$ cat config.mk
export PLATFORM = asap7
export DESIGN_NAME = seq_mult_n
export DESIGN_NICKNAME = d
export VERILOG_FILES = /design/src/rtl/seq_mult_n.sv
export SDC_FILE = /design/constraint.sdc
export NUM_CORES = 1
export LEC_CHECK = 0
export ABC_AREA = 0
export BUFFER_PORTS_ARGS = -buffer_cell BUFx2_ASAP7_75t_R
export CAP_MARGIN = 20
export CORE_MARGIN = 1
export CORE_UTILIZATION = 60
export CORNER = BC
export DETAILED_ROUTE_END_ITERATION = 7
export PLACE_DENSITY = 0.82
export SLEW_MARGIN = 20
export SYNTH_ARGS = -nofsm -noshare
export SYNTH_HDL_FRONTEND = slang
export SYNTH_SLANG_ARGS = --single-unit
$ cat constraint.sdc
# times in ps, capacitances in fF
create_clock -name CLK -period 690 [get_ports CLK]
set_clock_uncertainty 20 [all_clocks]
set_input_delay 69 -clock CLK [delete_from_list [all_inputs] [get_ports CLK]]
set_output_delay 69 -clock CLK [all_outputs]
set_load 10 [all_outputs]
$ cat src/rtl/seq_mult_n.sv
// Iterative shift-add multiplier with START/BUSY/DONE handshake and run-time signed mode.
// Optional early termination when the remaining multiplier bits are zero: SEQ_MULT_EARLY_TERM_EN.
module seq_mult_n #(
  parameter int unsigned WIDTH = 32,
  parameter int unsigned CNT_W = $clog2(WIDTH + 1)
) (
  input  logic             CLK,
  input  logic             RST,
  input  logic             START,
  input  logic             SIGNED,
  input  logic [WIDTH-1:0] A,
  input  logic [WIDTH-1:0] B,
  output logic [WIDTH-1:0] HI,
  output logic [WIDTH-1:0] LO,
  output logic             BUSY,
  output logic             DONE
);

  localparam int unsigned PW = 2 * WIDTH;

  typedef enum logic [1:0] {
    IDLE,
    RUN,
    FINISH
  } state_e;

  state_e             state_q, state_d;
  logic [CNT_W-1:0]   cnt_q, cnt_d;
  logic [PW-1:0]      acc_q, acc_d;
  logic [PW-1:0]      mcand_q, mcand_d;
  logic [WIDTH-1:0]   mplier_q, mplier_d;
  logic               sgn_q, sgn_d;
  logic [WIDTH-1:0]   hi_q, hi_d;
  logic [WIDTH-1:0]   lo_q, lo_d;
  logic               busy_q, busy_d;
  logic               done_q, done_d;

  logic [WIDTH-1:0]   abs_a_c;
  logic [WIDTH-1:0]   abs_b_c;
  logic [WIDTH-1:0]   mplier_nxt_c;
  logic [PW-1:0]      prod_c;

  // State and datapath registers
  always_ff @(posedge CLK or posedge RST) begin
    if (RST) begin
      state_q  <= IDLE;
      cnt_q    <= '0;
      acc_q    <= '0;
      mcand_q  <= '0;
      mplier_q <= '0;
      sgn_q    <= 1'b0;
      hi_q     <= '0;
      lo_q     <= '0;
      busy_q   <= 1'b0;
      done_q   <= 1'b0;
    end else begin
      state_q  <= state_d;
      cnt_q    <= cnt_d;
      acc_q    <= acc_d;
      mcand_q  <= mcand_d;
      mplier_q <= mplier_d;
      sgn_q    <= sgn_d;
      hi_q     <= hi_d;
      lo_q     <= lo_d;
      busy_q   <= busy_d;
      done_q   <= done_d;
    end
  end

  // Next-state and datapath logic
  always_comb begin
    state_d  = state_q;
    cnt_d    = cnt_q;
    acc_d    = acc_q;
    mcand_d  = mcand_q;
    mplier_d = mplier_q;
    sgn_d    = sgn_q;
    hi_d     = hi_q;
    lo_d     = lo_q;
    busy_d   = busy_q;
    done_d   = 1'b0;

    // Most-negative operand negates to itself, which is its correct unsigned magnitude
    abs_a_c      = (SIGNED && A[WIDTH-1]) ? WIDTH'(-A) : A;
    abs_b_c      = (SIGNED && B[WIDTH-1]) ? WIDTH'(-B) : B;
    mplier_nxt_c = mplier_q >> 1;
    prod_c       = sgn_q ? PW'(-acc_q) : acc_q;

    case (state_q)
      IDLE: begin
        if (START) begin
          sgn_d    = SIGNED & (A[WIDTH-1] ^ B[WIDTH-1]);
          mcand_d  = {WIDTH'(0), abs_a_c};
          mplier_d = abs_b_c;
          acc_d    = '0;
          cnt_d    = CNT_W'(WIDTH);
          busy_d   = 1'b1;
          state_d  = RUN;
        end
      end
      RUN: begin
        if (mplier_q[0]) begin
          acc_d = acc_q + mcand_q;
        end
        mcand_d  = mcand_q << 1;
        mplier_d = mplier_nxt_c;
        cnt_d    = cnt_q - CNT_W'(1);
`ifdef SEQ_MULT_EARLY_TERM_EN
        if ((cnt_q == CNT_W'(1)) || (mplier_nxt_c == '0)) begin
          state_d = FINISH;
        end
`else
        if (cnt_q == CNT_W'(1)) begin
          state_d = FINISH;
        end
`endif
      end
      FINISH: begin
        {hi_d, lo_d} = prod_c;
        done_d       = 1'b1;
        busy_d       = 1'b0;
        state_d      = IDLE;
      end
      default: begin
        state_d = IDLE;
      end
    endcase
  end

  assign HI   = hi_q;
  assign LO   = lo_q;
  assign BUSY = busy_q;
  assign DONE = done_q;

endmodule

Word level (Yosys, flattened, before mapping)
Index checks and enable logic that the tools add are counted.
Operators by class
  shifts and indexed selects: 0
  div/mod/pow operators: 0
  bitwise logic cells: 2
  order comparisons: 0
  multiplexer cells: 18
  multiply operators: 0
  add/subtract/negate cells: 5
  reductions and logical operators: 10
  eq/ne operators: 6
Operator list (number)
  64-bit two-way mux: 4
  64-bit case mux with 2 select lines: 2
  32-bit two-way mux: 3
  64-bit adder: 1
  32-bit negation: 2
  64-bit negation: 1
  32-bit case mux with 2 select lines: 1
  6-bit case mux with 2 select lines: 1
  2-bit AND reduction: 4
  6-bit by 1-bit equality test with 1-bit output (second input constant): 1
  6-bit two-way mux: 1
  2-bit inequality test (second input constant): 3
  6-bit by 1-bit subtractor with 6-bit output (second input constant): 1
  2-bit two-way mux: 2
  2-bit case mux with 2 select lines: 1
  2-bit nonzero test: 2
  3-bit AND reduction: 1
  2-bit by 1-bit equality test with 1-bit output (second input constant): 1
  2-bit equality test (second input constant): 1
  1-bit logical AND: 2
  2-bit logical NOT: 1
  1-bit two-way mux: 2
  1-bit case mux with 2 select lines: 1
  1-bit AND: 1
  1-bit bitwise XOR: 1
Storage, ports and cells
  output and inout port bits: 66
  latch bits: 0
  bits in writable memories: 0
  input port bits: 68
  flip-flop bits (word level): 235
  ROM bits: 0
  word-level logic and storage cells: 51
  memories: 0

Logic depth before layout (Yosys ltp)
Gate-level depths: netlist of run 1.
  depth after elaboration: 4
  gate-level depth with buffers: 12
  gate-level depth less buffers: 11

Least setup slack after synthesis of run 1
OpenSTA, ideal clock, no wires.
  path type: input to register
  start point: in B[3]
  end point: reg mplier_q[31]
  cell stages on the path: 9
  data required time: 655.1 ps
  arrival: 324.0 ps
  path buffers: 0
  slack: 331.1 ps
  library setup time: 14.9 ps
  cell sequence: OR4x1 > OR5x1 > OR5x1 > OR4x1 > OR3x1 > OR4x1 > OR3x1 > NAND2x1 > AO32x1
On the way
  cells in the longest elaborated chain, start to end: 4
RTL lines
  start, declared: line 12  | input logic [WIDTH-1:0] B,
  32-bit negation: line 85  | abs_b_c = (SIGNED && B[WIDTH-1]) ? WIDTH'(-B) : B;
  32-bit two-way mux: line 85
  32-bit two-way mux: line 91  | if (START) begin
  32-bit case mux with 2 select lines: line 89  | case (state_q)
  end signal, assigned: line 61  | mplier_q <= mplier_d;
  end, declared: line 31  | logic [WIDTH-1:0] mplier_q, mplier_d;
Every way passes these cells. The select of a mux whose other input is x is not followed.
A chain may end at the register's enable or synchronous reset.

Worst setup path after layout of run 1
  start point: reg state_q[0]
  end point: reg mplier_q[19]
On the way
  cells in the longest elaborated chain, start to end: 3
  elaborated cells on any way between the ends: 6
  those cells by class: eq/ne (2); mux (1); reduce/logical (3)
RTL lines
  start, declared: line 27  | state_e state_q, state_d;
  start signal, assigned: line 57  | state_q <= state_d;
  2-bit by 1-bit equality test with 1-bit output or 2-bit logical NOT (tied branches): line 89
  2-bit nonzero test (no line) or 2-bit inequality test (tied branches)
  2-bit AND reduction (no line)
Several ways; a longest one is shown, not always the timed one.

==> flow_metrics.py, run 1 <==
metrics = {
    "floorplanning": {
        "start_util_pct": 61.15,
        "design.die.area_um2": 599.6,
        "die_h_um": 24.49,
        "row_count": 82,
        "ioPinCount": 134,
        "core_area_um2": 496.2,
        "die_width_um": 24.49,
    },
    "global_routing": {
        "grt_pass1_wl_um": 10530,
        "grt_util_all_layers_pct": 13.55,
        "overflow": 0,
        "grt_pass1_vias": 19790,
        "grt_max_degree": 88,
    },
    "setup_path": {
        "r2r_end": "mplier_q[19]",
        "worstPathCellList": "INVx2 > BUFx3 > OAI21x1 > BUFx3 > AO221x1 > OAI21x1",
        "cp_slowest_cell": "DFFASRHQNx1",
        "cp-start-kind": "flop",
        "crit_fanout": 72,
        "worstReg2RegStart": "state_q[0]",
        "max_stage_delay_ps": 94,
        "reg2reg_slack_ps": 271,
        "required_ps": 724,
        "crit_path_end_kind": "flop",
        "worstPathArrival_ps": 453,
        "worstSetupPathType": "flop to flop",
        "ff2ff_path_depth": 6,
    },
    "yosys": {
        "avgSynthCellArea_um2": 0.1330,
        "seq_area_frac_synth_pct": 29.36,
        "synth_seq_cells": 235,
        "yosysWarnings": 1,
        "synth_cell_types": 44,
        "netlist_instances": 2281,
        "synth_area_um2": 303.4,
    },
    "sta": {
        "finalMaxSlewViolations": 0,
        "fmax_ghz": 2.384,
        "hold_viol_final": 0,
        "fin_hold_ws_ps": 3.898,
        "tightest_slew_ps": 230.7,
        "fin_ws_ps": 270.5,
        "period_minus_slack_ps": 419.5,
        "period_share_pct": 60.80,
        "rsz0062_at_grt": "no",
        "setup_viol": 0,
        "setup_tns_ps": 0,
        "slew_headroom_pct": 27.89,
    },
    "clocking": {
        "clock_latency_ps": 67,
        "htree_levels": 1,
        "cts_buffers": 14,
        "cts.sinks": 235,
        "post_cts_resized": 0,
        "cts_buffer_depth": 3,
        "cts_tree": "done",
        "root_buffer": "BUFx8",
        "clk_pin_slew_ps": 17,
    },
    "routing": {
        "vias": 22640,
        "drt_iter0_drc": 686,
        "drc": 0,
        "ant_nets": 0,
        "wl_m3_um": 3323,
        "viasPerCell": 8.529,
        "m4WireLength_um": 953,
        "wl_per_cell_um": 2.569,
        "finalWirelength_um": 6819,
        "dr.pass1.iters": 4,
        "wirelength_m2_um": 2329,
    },
    "power_and_ir_drop": {
        "power.switching_mw": 2.588,
        "seqPwrFrac_pct": 24.4,
        "total_power_mw": 5.477,
        "p_sw_share_pct": 47.25,
        "p_leak_nw": 183.7,
        "p_per_area_mw_per_mm2": 17050,
        "ir_drop_v": 0.006291,
        "p_comb_share_pct": 68.2,
        "internal_power_mw": 2.889,
        "p_clk_share_pct": 7.4,
    },
    "place": {
        "dp_hpwl_um": 5188,
        "portBuffers": 133,
        "placed_cells_incl_taps": 2626,
        "placed_cell_area_um2": 315.1,
        "gp_congestion": 0.6228,
        "dp_worst_setup_slack_ps": 282.3,
    },
    "layout": {
        "final_core_util_pct": 64.75,
        "design_area_um2": 321.3,
        "finalNonFillerCells": 2654,
        "antennaDiodeCount": 0,
        "drive_gt1_share_pct": 34.74,
        "layout_common_cells": "DFFASRHQNx1, TIEHIx1, AO21x1",
        "areaGrowthSynthToFinish_pct": 5.882,
        "nets": 2551,
    },
    "outcome": {
        "status": "finished, final reports clean",
    },
    "min_path": {
        "hold_path.class": "input port to flop",
        "hold_depth": 3,
        "whs_endpoint": "mplier_q[29]",
        "hp-start": "B[29]",
    },
    "run": {
        "cap_viol_max_count": 0,
    },
}
what timing repair did:
item / 4_1_cts / 5_1_grt
hold buffers: 2 / 1
setup buffers: 0 / 0
endpoints found under the setup margin: 0 / 0
hold endpoints to repair: 2 / 7
cell type report:
class                   instances  area (um^2)
inverters                     157        6.911
clock inverters                 4       0.4082
fillers                      2475        174.9
clock buffers                  20        5.249
well taps                     164        4.782
tie cells                     235        10.28
flip-flops and latches        235        89.08
multi-input cells            1690        193.0
repair buffers                149        11.52
routing by layer:
metal	share of wire (%)	global-route usage, %
M2	34	33.19
M3	49	27.33
M4	14	2.880
M5	3.0	2.808
M6	0	0
M7	0.12	0.1413
cell usage after synthesis, drive strengths merged:
cell | n | area share [%]
AND5 | 13 | 0.62
AO22 | 4 | 0.17
OAI21 | 117 | 4.5
AND2 | 149 | 4.3
AOI21 | 37 | 1.4
AO221 | 66 | 3.2
AO32 | 13 | 0.50
OR4 | 24 | 0.81
NOR3 | 13 | 0.69
XNOR2 | 154 | 8.1
AO211 | 7 | 0.54
OAI22 | 39 | 1.9
AOI22 | 31 | 1.5
OA211 | 21 | 0.81
NOR2 | 55 | 1.6
NAND3 | 2 | 0.11
AND3 | 88 | 2.6
OA21 | 131 | 4.4
OA31 | 9 | 0.65
NAND2 | 112 | 3.2
MAJ | 38 | 1.6
AOI221 | 12 | 0.81
TIEHI | 1 | 0.014
AOI211 | 7 | 0.40
BUF | 198 | 4.8
AND4 | 83 | 2.8
OA22 | 18 | 0.86
AO31 | 2 | 0.15
OR5 | 11 | 0.42
XOR2 | 95 | 5.0
DFFASRHQN | 235 | 29
OR3 | 52 | 1.5
AO21 | 223 | 6.4
FA | 1 | 0.067
OA222 | 2 | 0.12
INV | 157 | 2.3
OR2 | 61 | 1.8
power by group through the flow:
stage	Combinational, mW	Sequential (mW)	Clock, mW
after floorplan	3.75	0.952	0
after global placement	3.65	1.33	0
after detailed placement	3.69	1.34	0
after CTS	3.70	1.33	0.406
after global routing	3.86	1.35	0.422
final	3.74	1.33	0.407
critical path, delay by kind of cell (launching register included):
kind / cells / cell delay (ps)
compound gates: 3 / 132
buf+inv: 3 / 137
flops: 1 / 94
worst max-delay path by stage:
stage	start	to	slack, ps	cells past startpoint
floorplan	RST	BUSY	155	1
CTS	state_q[0]	mcand_q[1]	279	6
finish	state_q[0]	mplier_q[19]	271	6
global placement	state_q[0]	mcand_q[1]	286	6
detailed placement	state_q[0]	mcand_q[1]	282	6
global route	state_q[0]	mcand_q[1]	256	6
kinds of logic after synthesis:
| logic type | synth area share [%] |
|---|---|
| compound gates | 28.30 |
| simple gates | 20.38 |
| buf+inv | 7.049 |
| xor+xnor | 13.18 |
| flops | 29.36 |
| fa+ha+maj | 1.711 |
| other cells | 0.01442 |
registers in the layout, indices dropped and copies added, names as in the netlist:
name and count:
BUSY 1, state_q 2, acc_q 64, LO 32, mplier_q 32, mcand_q 64, cnt_q 6, DONE 1
HI 32, sgn_q 1
Note: power is estimated with default switching activity, not from simulation.
==> inputs of run 2 (changes only) <==
--- a/config.mk
+++ b/config.mk
@@ -5,14 +5,14 @@
 export SDC_FILE = /design/constraint.sdc
 export NUM_CORES = 1
 export LEC_CHECK = 0
-export ABC_AREA = 0
+export ABC_AREA = 1
 export BUFFER_PORTS_ARGS = -buffer_cell BUFx2_ASAP7_75t_R
 export CAP_MARGIN = 20
 export CORE_MARGIN = 1
-export CORE_UTILIZATION = 60
+export CORE_UTILIZATION = 57
 export CORNER = BC
 export DETAILED_ROUTE_END_ITERATION = 7
-export PLACE_DENSITY = 0.82
+export PLACE_DENSITY = 0.81
 export SLEW_MARGIN = 20
 export SYNTH_ARGS = -nofsm -noshare
 export SYNTH_HDL_FRONTEND = slang
==> constraint.sdc (replaced) <==
# times in ps, capacitances in fF
create_clock -name CLK -period 380 [get_ports CLK]
set_clock_uncertainty 20 [all_clocks]
set_input_delay 38 -clock CLK [delete_from_list [all_inputs] [get_ports CLK]]
set_output_delay 38 -clock CLK [all_outputs]
set_load 10 [all_outputs]
==> run 2 against run 1 <==
The flow now finishes with violations (negative hold slack). Critical path depth increased by 4. Register-to-register slack got worse by 210 ps. First-iteration DRC count decreased by 31%. Power increased by 55%. Sequential share of layout area decreased by 1.5 points. Global-route usage about the same. Count of clock-buffer cells in the layout increased by 1. Utilization decreased by 0.71 points. Cell area increased by 5.7%.
==> flow_metrics.py, run 2 <==
metrics = {
    "sta": {
        "finalMaxSlewViolations": 0,
        "fmax_ghz": 3.113,
        "period_share_pct": 84.55,
        "rsz0062_at_grt": "no",
        "slew_headroom_pct": 47.64,
        "fin_hold_ws_ps": -0.4037,
        "setup_tns_ps": 0,
        "hold_viol_final": 1,
        "period_minus_slack_ps": 321.3,
        "setup_viol": 0,
        "tightest_slew_ps": 167.5,
    },
    "global_routing": {
        "busiest_layer": "M2",
        "grt_pass1_vias": 21210,
        "grt_pass1_wl_um": 11140,
        "grt_util_all_layers_pct": 13.51,
        "grt_max_degree": 92,
        "overflow": 0,
        "m3_usage_pct": 28.18,
        "grt_use_m4_pct": 3.202,
        "grt.m2_usage_pct": 32.46,
    },
    "setup_path": {
        "max_stage_delay_ps": 43,
        "crit_fanout": 43,
        "r2r_end": "mplier_q[0]",
        "startpoint": "state_q[1]",
        "crit_path_end_kind": "flop",
        "crit_end": "mplier_q[0]",
        "cp-start-kind": "flop",
        "reg2reg_slack_ps": 59,
        "worstPathCellList": "INVx1 > NOR2x1 > BUFx3 > AO21x2 > INVx2 > BUFx3 > AO32x1 > INVx1 > OA21x2 > BUFx2",
        "worstPathArrival_ps": 352,
        "required_ps": 411,
        "worstReg2RegStart": "state_q[1]",
        "worstSetupPathType": "flop to flop",
        "ff2ff_path_depth": 10,
        "cp_slowest_cell": "DFFASRHQNx1",
    },
    "outcome": {
        "violations": "negative hold slack",
        "status": "finished with violations",
    },
    "floorplanning": {
        "ioPinCount": 134,
        "row_count": 85,
        "core_area_um2": 530.4,
        "die_h_um": 25.16,
        "start_util_pct": 57.64,
        "die_width_um": 25.16,
        "design.die.area_um2": 633.0,
    },
    "yosys": {
        "synth_seq_cells": 235,
        "yosysWarnings": 1,
        "synth_area_um2": 305.7,
        "synth_cell_types": 44,
        "yosysTopAreaCellShare_pct": 29.14,
        "synth_commonest_cells": "INVx1, AO21x1, NOR2x1, DFFASRHQNx1, OAI21x1",
        "synth_area_leaders": "DFFASRHQNx1, AO21x1, NOR2x1, XOR2x2, OAI21x1",
        "seq_area_frac_synth_pct": 29.14,
        "avgSynthCellArea_um2": 0.1222,
        "ys.flop_type": "DFFASRHQNx1",
        "yosysMostFrequentCell": "INVx1",
        "async_reset_ff_share_pct": 100.0,
        "netlist_instances": 2502,
        "yosysTopAreaCell": "DFFASRHQNx1",
    },
    "run": {
        "cap_viol_max_count": 0,
    },
    "min_path": {
        "hold_path.class": "input port to flop",
        "hp-start": "B[13]",
    },
    "layout": {
        "drive_gt1_share_pct": 26.69,
        "fill_cells": 2739,
        "areaGrowthSynthToFinish_pct": 11.11,
        "antennaDiodeCount": 0,
        "layout_common_cells": "INVx1, AO21x1, NOR2x1",
        "layout_commonest_cell": "INVx1",
        "final_core_util_pct": 64.04,
        "nets": 2999,
        "largest_registers": "acc_q: 64 flops, mcand_q: 64 flops",
    },
    "routing": {
        "wl_per_cell_um": 2.325,
        "ant_nets": 0,
        "viasPerCell": 7.471,
        "finalWirelength_um": 7225,
        "drc": 0,
        "vias": 23210,
        "dr.pass1.iters": 4,
        "drt_iter0_drc": 470,
    },
    "clocking": {
        "cts_setup_buffers": 0,
        "cts.sinks": 235,
        "cts_buffers": 14,
        "htree_levels": 1,
        "cts_buffer_depth": 3,
        "cts_tree": "done",
        "clk_pin_slew_ps": 19,
        "root_buffer": "BUFx8",
        "clock_latency_ps": 64,
        "post_cts_resized": 0,
    },
    "place": {
        "gp_congestion": 0.6322,
        "portBuffers": 133,
        "dp_hpwl_um": 5701,
    },
    "power_and_ir_drop": {
        "ir_drop_v": 0.007591,
        "p_leak_nw": 193.1,
        "p_per_area_mw_per_mm2": 25060,
    },
}
-- run 2: per-layer routing --
metal  vias to the layer above  wire, um
M1                        8625         -
M2                       12750      2582
M3                        1700      3608
M4                         134       889
M5                           2       138
M6                           0         5
M7                           -         0
-- run 2: cells by family (layout without fill, tap and decap cells) --
| kind of cell | after synthesis | after routing | synth area share [%] |
|---|---|---|---|
| xor+xnor | 210 | 210 | 11.08 |
| simple gates | 792 | 792 | 24.65 |
| other cells | 1 | 235 | 0.01431 |
| buf+inv | 509 | 710 | 8.670 |
| fa+ha+maj | 37 | 37 | 1.612 |
| flops | 235 | 235 | 29.14 |
| compound gates | 718 | 718 | 24.83 |
-- run 2: metrics by stage --
step                worst slack (ps)  hold slack, ps  power (mW)  area (um^2)  std cells
floorplan                      103.2           16.08       7.070        316.0       2736
global placement               70.01           17.21       7.587        325.0       2965
detailed placement             71.67           17.26       7.669        325.0       2965
CTS                            58.69          0.1605       8.449        339.3       3106
global route                   47.16          0.3643       8.753        339.7       3107
finish                         58.72         -0.4037       8.514        339.7       3107
-- run 2: worst min path at each step --
stage              endpoint  slack, ps  depth (start not counted)
2_1_floorplan  mplier_q[26]         16                          1
6_report       mplier_q[13]       -0.4                          5
4_1_cts         mcand_q[15]        0.2                          5
3_5_place_dp   mplier_q[26]         17                          1
5_1_grt        mplier_q[13]        0.4                          5
3_3_place_gp   mplier_q[14]         17                          1
-- run 2: cell type report --
class	instances	area (um^2)	area share [%]
clock buffers	21	5.540	1.631
clock inverters	2	0.1604	0.04722
inverters	413	18.49	5.443
multi-input cells	1757	190.2	56.00
flip-flops and latches	235	89.08	26.23
well taps	170	4.957	1.459
tie cells	235	10.28	3.026
repair buffers	274	20.95	6.168
-- run 2: timing repair --
| action | 4_1_cts | 5_1_grt |
|---|---|---|
| setup endpoints to repair | 0 | 0 |
| endpoints found under the hold margin | 106 | 0 |
| hold buffers | 118 | 0 |
-- run 2: where the power goes --
part | leakage, nW | switching, mW | internal [mW] | total [mW]
Clock | 5.55 | 0.337 | 0.408 | 0.746
Sequential | 26.5 | 0.555 | 1.38 | 1.94
Combinational | 161 | 3.24 | 2.59 | 5.83
-- run 2: critical path: cells and delay by family, from the launching register on --
family	cells	cell delay, ps
AOI/OAI and AO/OA	3	75
buffers and inverters	6	141
DFF	1	43
and+or+nand+nor	1	14
==> inputs of run 3 (changes only) <==
--- a/config.mk
+++ b/config.mk
@@ -9,10 +9,10 @@
 export BUFFER_PORTS_ARGS = -buffer_cell BUFx2_ASAP7_75t_R
 export CAP_MARGIN = 20
 export CORE_MARGIN = 1
-export CORE_UTILIZATION = 57
+export CORE_UTILIZATION = 60
 export CORNER = BC
 export DETAILED_ROUTE_END_ITERATION = 7
-export PLACE_DENSITY = 0.81
+export PLACE_DENSITY = 0.82
 export SLEW_MARGIN = 20
 export SYNTH_ARGS = -nofsm -noshare
 export SYNTH_HDL_FRONTEND = slang
==> constraint.sdc (replaced) <==
# times in ps, capacitances in fF
create_clock -name CLK -period 310 [get_ports CLK]
set_clock_uncertainty 20 [all_clocks]
set_input_delay 31 -clock CLK [delete_from_list [all_inputs] [get_ports CLK]]
set_output_delay 31 -clock CLK [all_outputs]
set_load 10 [all_outputs]
==> run 3 against run 2 <==
The flow still finishes with violations (negative hold slack). Worst hold slack worse by 1.4 ps. Sequential share of layout area down 0.55 points. Global-route usage increased by 1.2 points. Clock power increased by 23%. Via count increased by 3.2%. Non-clock buffer count is 88 higher. Power increased by 25%. Count of clock-buffer cells in the layout fell by 2. Setup slack worse by 49 ps. Final cell count increased by 2.7%. Largest power group unchanged.
==> flow_metrics.py, run 3 (same netlist as run 2, synthesis figures left out) <==
metrics = {
    "setup_path": {
        "reg2reg_slack_ps": 10,
        "worstPathArrival_ps": 328,
        "crit_path_end_kind": "flop",
        "worstSetupPathType": "flop to flop",
        "required_ps": 338,
        "cp-start-kind": "flop",
        "crit_fanout": 4,
    },
    "place": {
        "portBuffers": 133,
        "gp_congestion": 0.6477,
        "dp_hpwl_um": 5979,
    },
    "sta": {
        "hold_viol_final": 1,
        "tightest_slew_ps": 139.9,
        "fin_hold_ws_ps": -1.800,
        "period_minus_slack_ps": 300.0,
        "setup_viol": 0,
        "fmax_ghz": 3.333,
        "rsz0062_at_grt": "no",
        "slew_headroom_pct": 56.29,
        "setup_tns_ps": 0,
        "period_share_pct": 96.78,
        "finalMaxSlewViolations": 0,
    },
    "power_and_ir_drop": {
        "internal_power_mw": 5.468,
        "p_comb_share_pct": 70.2,
        "p_clk_share_pct": 8.6,
        "ir_drop_v": 0.01343,
        "p_per_area_mw_per_mm2": 30720,
        "p_leak_nw": 198.9,
        "seqPwrFrac_pct": 21.1,
        "p_sw_share_pct": 48.69,
        "total_power_mw": 10.66,
        "power.switching_mw": 5.189,
    },
    "clocking": {
        "cts.sinks": 235,
        "cts_buffers": 15,
        "cts_tree": "done",
        "clock_latency_ps": 66,
        "cts_buffer_depth": 3,
        "htree_levels": 1,
        "clk_pin_slew_ps": 18,
        "root_buffer": "BUFx8",
    },
    "routing": {
        "wl_per_cell_um": 2.363,
        "drc": 0,
        "viasPerCell": 7.502,
        "finalWirelength_um": 7542,
        "vias": 23950,
        "drt_iter0_drc": 564,
        "ant_nets": 0,
        "dr.pass1.iters": 5,
    },
    "global_routing": {
        "grt_pass1_vias": 22120,
        "grt_pass1_wl_um": 11580,
        "overflow": 0,
        "grt_max_degree": 65,
        "grt_util_all_layers_pct": 14.76,
    },
    "layout": {
        "nets": 3088,
        "antennaDiodeCount": 0,
        "fill_cells": 2612,
        "layout_common_cells": "INVx1, BUFx2, AO21x1",
        "layout_commonest_cell": "INVx1",
        "drive_gt1_share_pct": 28.88,
        "areaGrowthSynthToFinish_pct": 13.50,
        "largest_registers": "acc_q: 64 flops, mcand_q: 64 flops",
    },
    "outcome": {
        "status": "finished with violations",
        "violations": "negative hold slack",
    },
    "floorplanning": {
        "ioPinCount": 134,
        "row_count": 83,
        "design.die.area_um2": 603.8,
        "start_util_pct": 60.58,
        "die_width_um": 24.57,
        "core_area_um2": 504.6,
        "die_h_um": 24.57,
    },
    "run": {
        "cap_viol_max_count": 0,
    },
    "min_path": {
        "hold_path.class": "input port to flop",
    },
}
run 3: changes by cell type in the layout (fill, tap and decap cells not counted), sizes merged:
cell and delta:
BUF +86, INV +2, CKINVDC +1
run 3: final cells by class:
class	instances	area, um^2	share of cell area, %
Multi-Input combinational cell	1757	190.3	54.84
Sequential cell	235	89.08	25.67
Timing Repair Buffer	362	28.12	8.106
Inverter	413	18.49	5.328
Tie cell	235	10.28	2.962
Clock buffer	19	5.147	1.483
Tap cell	166	4.841	1.395
Clock inverter	5	0.7436	0.2143
run 3: routing by layer:
| metal | wire length, um | GRT usage, % | vias to the layer above |
|---|---|---|---|
| M1 | - | - | 8800 |
| M2 | 2490 | 34.77 | 13060 |
| M3 | 3723 | 30.68 | 1923 |
| M4 | 1157 | 4.190 | 154 |
| M5 | 168 | 2.288 | 8 |
| M6 | 1 | 0 | 2 |
| M7 | 1 | 0 | - |
run 3: path summary, 6_finish.rpt:
kind	startpoint	end	cells past startpoint
setup / recovery	acc_q[1]	acc_q[42]	12
hold / removal	B[3]	mplier_q[3]	6
setup reg to reg	acc_q[1]	acc_q[42]	12
hold reg to reg	mplier_q[6]	mplier_q[6]	1
max in group asynchronous	RST	mcand_q[38]	6
min in group asynchronous	RST	mcand_q[8]	6
run 3: what timing repair did:
action	4_1_cts	5_1_grt
endpoints found under the hold margin	103	1
setup buffers	0	1
gates resized for setup	0	2
endpoints found under the setup margin	0	4
hold buffers	158	1
run 3: power groups by stage:
stage               registers (mW)  clock network (mW)  logic (mW)
floorplan                     2.16                   0        6.51
global placement              2.25                   0        7.23
detailed placement            2.27                   0        7.30
CTS                           2.24               0.917        7.39
global route                  2.27               0.951        7.71
finish                        2.25               0.919        7.49
run 3: per-stage QoR:
step	util, %	std cells	setup slack, ps	cell area, um^2
5_1_grt	68.76	3192	3.423	347.0
6_report	68.76	3192	9.993	347.0
3_5_place_dp	65.25	3008	14.64	329.3
2_1_floorplan	-	2736	33.60	316.0
4_1_cts	68.70	3190	6.785	346.7
3_3_place_gp	65.25	3008	17.61	329.3
run 3: worst max-delay path, cell delays in order, from the launching register on:
cell and delay, ps:
DFFASRHQNx1 57, INVx2 16, FAx1 27, NOR2x1 19, NAND2x1 16, NOR2x1 19
OAI21x1 18, AOI21x1 17, INVx1 12, AOI21x1 16, AOI21x1 18, OAI21x1 10
OAI21x1 11
